$ cat config.mk
export PLATFORM = asap7
export DESIGN_NAME = register_file_flat
export DESIGN_NICKNAME = d
export VERILOG_FILES = /design/src/rtl/register_file_pkg.sv /design/src/rtl/register_file_if.sv /design/src/rtl/register_file_wr_decode.sv /design/src/rtl/register_file.sv /design/src/flat_wrapper.sv
export SDC_FILE = /design/constraint.sdc
export NUM_CORES = 2
export LEC_CHECK = 0
export BUFFER_PORTS_ARGS = -buffer_cell BUFx2_ASAP7_75t_R
export CAP_MARGIN = 10
export CORE_UTILIZATION = 64
export CORNER = TC
export CTS_CLUSTER_SIZE = 40
export DETAILED_ROUTE_END_ITERATION = 6
export PLACE_DENSITY = 0.83
export SYNTH_ARGS = -nofsm -noshare
export SYNTH_HDL_FRONTEND = slang
export SYNTH_SLANG_ARGS = --single-unit
$ cat constraint.sdc
# times in ps, capacitances in fF
create_clock -name clk -period 370 [get_ports clk]
set_clock_uncertainty 15 [all_clocks]
set_input_delay 37 -clock clk [delete_from_list [all_inputs] [get_ports clk]]
set_output_delay 37 -clock clk [all_outputs]
set_load 3 [all_outputs]
$ cat src/rtl/register_file_pkg.sv
// Shared constants and types for the architectural register file.
// Optional build macro REGFILE_BYPASS_EN is consumed by register_file.sv.
package register_file_pkg;
  localparam int DATA_W     = 32;
  localparam int ADDR_W     = 5;
  localparam int REG_ZERO   = 0;
  localparam int WR_COUNT_W = 16;
  localparam logic [WR_COUNT_W-1:0] WR_COUNT_MAX = '1;

  typedef struct packed {
    logic              en;
    logic [ADDR_W-1:0] addr;
    logic [DATA_W-1:0] data;
  } wr_req_t;
endpackage

$ cat src/rtl/register_file_if.sv
// Writeback/reserve/read bundle between pipeline control and the register file.
interface register_file_if
  import register_file_pkg::*;
#(
  parameter int DW = DATA_W,
  parameter int AW = ADDR_W
);
  logic                  we;
  logic [AW-1:0]         waddr;
  logic [DW-1:0]         wdata;
  logic                  rsv_en;
  logic [AW-1:0]         rsv_addr;
  logic [AW-1:0]         raddr0;
  logic [AW-1:0]         raddr1;
  logic [DW-1:0]         rdata0;
  logic [DW-1:0]         rdata1;
  logic                  busy0;
  logic                  busy1;
  logic [WR_COUNT_W-1:0] wr_count;

  modport master (
    output we, waddr, wdata, rsv_en, rsv_addr, raddr0, raddr1,
    input  rdata0, rdata1, busy0, busy1, wr_count
  );
  modport slave (
    input  we, waddr, wdata, rsv_en, rsv_addr, raddr0, raddr1,
    output rdata0, rdata1, busy0, busy1, wr_count
  );
endinterface

$ cat src/rtl/register_file_wr_decode.sv
// ADDR_W-to-one-hot decoder with enable; bit 0 is forced low (register 0 is hardwired).
module regfile_wr_decode #(
  parameter int ADDR_W = 5
) (
  input  logic                 en,
  input  logic [ADDR_W-1:0]    addr,
  output logic [2**ADDR_W-1:0] onehot
);
  always_comb begin
    onehot = '0;
    if (en) onehot[addr] = 1'b1;
    onehot[0] = 1'b0;
  end
endmodule

$ cat src/rtl/register_file.sv
// 2R1W register file with per-register busy scoreboard and saturating write counter.
// Define REGFILE_BYPASS_EN for same-cycle write-through onto the read ports.
module register_file
  import register_file_pkg::*;
#(
  parameter int DATA_W = register_file_pkg::DATA_W,
  parameter int ADDR_W = register_file_pkg::ADDR_W
) (
  input logic clk,
  input logic rst_n,
  register_file_if.slave bus
);
  localparam int NREG = 2**ADDR_W;

  logic [NREG-1:0][DATA_W-1:0] rf;
  logic [NREG-1:0]             busy;
  logic [NREG-1:0]             wsel;
  logic [NREG-1:0]             rsel;
  logic [WR_COUNT_W-1:0]       cnt;

  regfile_wr_decode #(.ADDR_W(ADDR_W)) u_wdec (
    .en     (bus.we),
    .addr   (bus.waddr),
    .onehot (wsel)
  );

  always_comb begin
    rsel = '0;
    if (bus.rsv_en) rsel[bus.rsv_addr] = 1'b1;
    rsel[REG_ZERO] = 1'b0;
  end

  // Reserve beats writeback clear: a newer instruction already owns the register.
  always_ff @(posedge clk or negedge rst_n) begin
    if (!rst_n) begin
      rf   <= '0;
      busy <= '0;
      cnt  <= '0;
    end else begin
      for (int i = 1; i < NREG; i++) begin
        if (wsel[i]) rf[i] <= bus.wdata;
        if (rsel[i])      busy[i] <= 1'b1;
        else if (wsel[i]) busy[i] <= 1'b0;
      end
      if (|wsel && cnt != WR_COUNT_MAX) cnt <= cnt + 1'b1;
    end
  end

  assign bus.wr_count = cnt;

`ifdef REGFILE_BYPASS_EN
  // wsel[raddrN] is set only for an accepted write to that same register.
  assign bus.rdata0 = wsel[bus.raddr0] ? bus.wdata : rf[bus.raddr0];
  assign bus.rdata1 = wsel[bus.raddr1] ? bus.wdata : rf[bus.raddr1];
  assign bus.busy0  = wsel[bus.raddr0] ? 1'b0 : busy[bus.raddr0];
  assign bus.busy1  = wsel[bus.raddr1] ? 1'b0 : busy[bus.raddr1];
`else
  assign bus.rdata0 = rf[bus.raddr0];
  assign bus.rdata1 = rf[bus.raddr1];
  assign bus.busy0  = busy[bus.raddr0];
  assign bus.busy1  = busy[bus.raddr1];
`endif
endmodule

$ cat src/flat_wrapper.sv
// flat-port wrapper written by rule: the top's interface ports become plain ports
module register_file_flat import register_file_pkg::*;
#(
  parameter int DATA_W = register_file_pkg::DATA_W,
  parameter int ADDR_W = register_file_pkg::ADDR_W
)
  (clk, rst_n, bus_we, bus_waddr, bus_wdata, bus_rsv_en, bus_rsv_addr, bus_raddr0, bus_raddr1, bus_rdata0, bus_rdata1, bus_busy0, bus_busy1, bus_wr_count);
  register_file_if bus_i ();
  input logic clk;
  input logic rst_n;
  input wire logic [$bits(bus_i.we)-1:0] bus_we;
  input wire logic [$bits(bus_i.waddr)-1:0] bus_waddr;
  input wire logic [$bits(bus_i.wdata)-1:0] bus_wdata;
  input wire logic [$bits(bus_i.rsv_en)-1:0] bus_rsv_en;
  input wire logic [$bits(bus_i.rsv_addr)-1:0] bus_rsv_addr;
  input wire logic [$bits(bus_i.raddr0)-1:0] bus_raddr0;
  input wire logic [$bits(bus_i.raddr1)-1:0] bus_raddr1;
  output wire logic [$bits(bus_i.rdata0)-1:0] bus_rdata0;
  output wire logic [$bits(bus_i.rdata1)-1:0] bus_rdata1;
  output wire logic [$bits(bus_i.busy0)-1:0] bus_busy0;
  output wire logic [$bits(bus_i.busy1)-1:0] bus_busy1;
  output wire logic [$bits(bus_i.wr_count)-1:0] bus_wr_count;
  assign bus_i.we = bus_we;
  assign bus_i.waddr = bus_waddr;
  assign bus_i.wdata = bus_wdata;
  assign bus_i.rsv_en = bus_rsv_en;
  assign bus_i.rsv_addr = bus_rsv_addr;
  assign bus_i.raddr0 = bus_raddr0;
  assign bus_i.raddr1 = bus_raddr1;
  assign bus_rdata0 = bus_i.rdata0;
  assign bus_rdata1 = bus_i.rdata1;
  assign bus_busy0 = bus_i.busy0;
  assign bus_busy1 = bus_i.busy1;
  assign bus_wr_count = bus_i.wr_count;
  register_file #(.DATA_W(DATA_W), .ADDR_W(ADDR_W)) u_core (.clk(clk), .rst_n(rst_n), .bus(bus_i));
endmodule
==> reports/results.txt <==
Worst min path class: in -> reg
Min Tclk post-route: 412 ps
Clk buf depth: 3
Placer Congestion: 0.613
WL final: 27500 um
Cell Pwr Density: 10400 mW/mm^2
Number of buffers created by CTS: 57
CP Data Arrival Time: 360 ps
Adder-cell share of the synthesized area: 0
Mapped Area: 964 sq um
Clock Sinks: 1039
Critical path cell sequence: AND2x2 > AO21x1 > OA221x2 > AOI221x1 > AO31x2 > BUFx6f
Vias/cell: 8.70
Distinct cells, synth: 34
Worst setup margin: -41.9 ps
Vias: 76.3k
Post-route ant nets: 0
CTS tree: done
Routed wl M3: 13300 um
Gate Count Post-Synth: 7128
Crit-path leading delay family: compound AO/OA/AOI/OAI gates
Largest family of logic cells by synthesized area: compound AO/OA/AOI/OAI gates
Row count: 143
IO Pins: 138
Critical Path Fanout Max: 3
VDD IR max: 0.00611 V
Worst Setup Start Kind: flop
Worst-path clk slew: 18 ps
Top FF cell, synth: DFFASRHQNx1
Final setup TNS: -1978 ps
DIE WIDTH: 40.8 um
M4 routed WL: 6250 um
Slew at the pin with the worst max-slew slack: 200 ps
Ys async rst share: 1.00
Endpoints failing hold: 0
Crit path required time: 318 ps
Routed wire length per instance: 3.13 um
Fmax: 2430 MHz
Core ar.: 0.00150 sq mm
Period utilisation layout: 1.11
Status: complete, but fails checks
Largest net degree at the start of global routing: 96
Critical path endpoint category: output port
Area growth syn-to-layout: 11.8%
Commonest cells after routing, fill and taps aside: 1162 x AO21x1, 1039 x DFFASRHQNx1, 1039 x TIEHIx1, 1018 x NOR2x1, 824 x NAND2x1
Flops & latches, synth: 1039
Drt pass-1 iters: 6
Synth Warn #: 1
Max-Cap Viols: 0
1st-iter DRT viols: 2564
Post-layout nets: 8423
Die Ht: 40.8 um
Lkg Pwr: 0.723 uW
Fraction of the mapped netlist area in simple logic gates: 0.209
WS Path Type: reg -> out
Worst skew pair latency: 115 ps
Die Area: 0.00166 sq mm
XOR/XNOR Fraction of Synth Area: 0.00166
Share of layout cells above drive strength 1: 0.267
Most common cell after layout, fill and taps aside: AO21x1
Syn Area/Cell: 0.135 sq um
# setup viols final: 66
Final Max Tran Viols: 0
Worst slew margin relative to its limit: 0.376
Final HPWL DP: 17200 um
Starting Density: 0.644
Inserted Diodes: 0
Total grt overflow: 0
Worst path bufs/invs: 1
Post-synthesis compound-gate area fraction: 0.296
Clock root cell: BUFx8
Total power: 11200 uW
RSZ-0062 raised after global routing: yes
Global-route wire length before repair: 39800 um
H-Tree Depth: 2
Slowest CP cell: DFFASRHQNx1
Vias in the first global route: 65.6k
Register area share after synthesis: 0.409
Failing checks: negative setup slack
Tot GR Track Use: 0.192
Port Buf Inserts: 137
Number of remaining DRC errors: 0
Wl on M2: 7060 um
Worst path max stage delay: 68 ps
## layout make-up
cell class                      instances  area, sq um
Clock buffer                           93         23.1
Tie cell                             1039         45.4
Clock inverter                         11        0.991
Inverter                              522         23.1
Timing Repair Buffer                  872         91.6
Multi-Input combinational cell       4836          488
Tap cell                              358         10.4
Fill cell                            7105          420
Sequential cell                      1039          394
## power breakdown
group	total (uW)	internal, uW	switching [uW]
combinational	3790	2060	1730
sequential	4880	4080	799
clock	2520	1310	1210
## state kept, by name, summed over array words and instances, names as in the netlist
register	count
u_core.bus.wr_count	16
u_core.busy	31
u_core.rf	992
## per-stage QoR
stage | hold WS, ps | setup WS (ps) | util | instance area [sq um] | std cells
finish | 7.38 | -41.9 | 0.719 | 1080 | 8770
global route | 4.13 | -52.0 | 0.719 | 1080 | 8770
CTS | 0.0595 | -45.6 | 0.717 | 1070 | 8732
detailed placement | 33.9 | -2.93 | 0.680 | 1020 | 8298
global placement | 34.3 | -3.01 | 0.680 | 1020 | 8298
floorplan | 0.837 | 78.1 | - | 1010 | 8166
## timing repair
action	4_1_cts	5_1_grt
setup buffers	156	38
setup endpoints to repair	66	66
hold buffers	174	0
pin swaps	219	87
endpoints found under the hold margin	1769	0
## layer usage
metal,up-vias,GRT usage,share of wire
M1,25800,-,-
M2,41000,0.452,0.26
M3,8724,0.392,0.48
M4,726,0.0682,0.23
M5,23,0.0339,0.029
M6,4,0.00141,0.0012
M7,-,0.00106,0.00058
## kinds of logic after synthesis
kind of cell / Yosys count
buffers and inverters: 1252
other: 1
and+or+nand+nor: 2278
DFF: 1039
AOI/OAI and AO/OA: 2548
xor gates and xnor gates: 10
## tightest hold or removal path, stage by stage
cell	delay [ps]
BUFx2	15
BUFx2	17
BUFx2	42
AO21x1	37
## synthesized netlist by cell type, drive strengths merged (3+ instances only)
cell       count  area [sq um]
AO21        1162           102
DFFASRHQN   1039           394
NOR2        1019          89.2
NAND2        824          72.1
OA211        805          93.9
BUF          730          58.3
INV          522          22.9
OA21         170          17.4
AND2         150          13.1
OR4          139          14.2
OAI21        116          13.5
AND3         107          9.36
AO31          66          15.4
AOI211        64          11.2
OA221         57          13.3
AOI221        55          11.2
OAI22         30          4.37
OR3           28          2.45
AO221         22          3.21
XNOR2         10          1.60
AND4           4         0.408
OR2            3         0.262
## worst paths after layout
kind,from,to,slack [ps],depth (start not counted)
setup / recovery,u_core.rf[292],bus_rdata0[4],-42,6
hold / removal,bus_wdata[14],u_core.rf[718],7,4
setup reg to reg,u_core.bus.wr_count[12],u_core.bus.wr_count[10],53,5
hold reg to reg,u_core.busy[22],u_core.busy[22],42,1
max in group asynchronous,rst_n,u_core.rf[680],115,8
min in group asynchronous,rst_n,u_core.rf[602],13,6
Power figures use the tool's default switching activity.
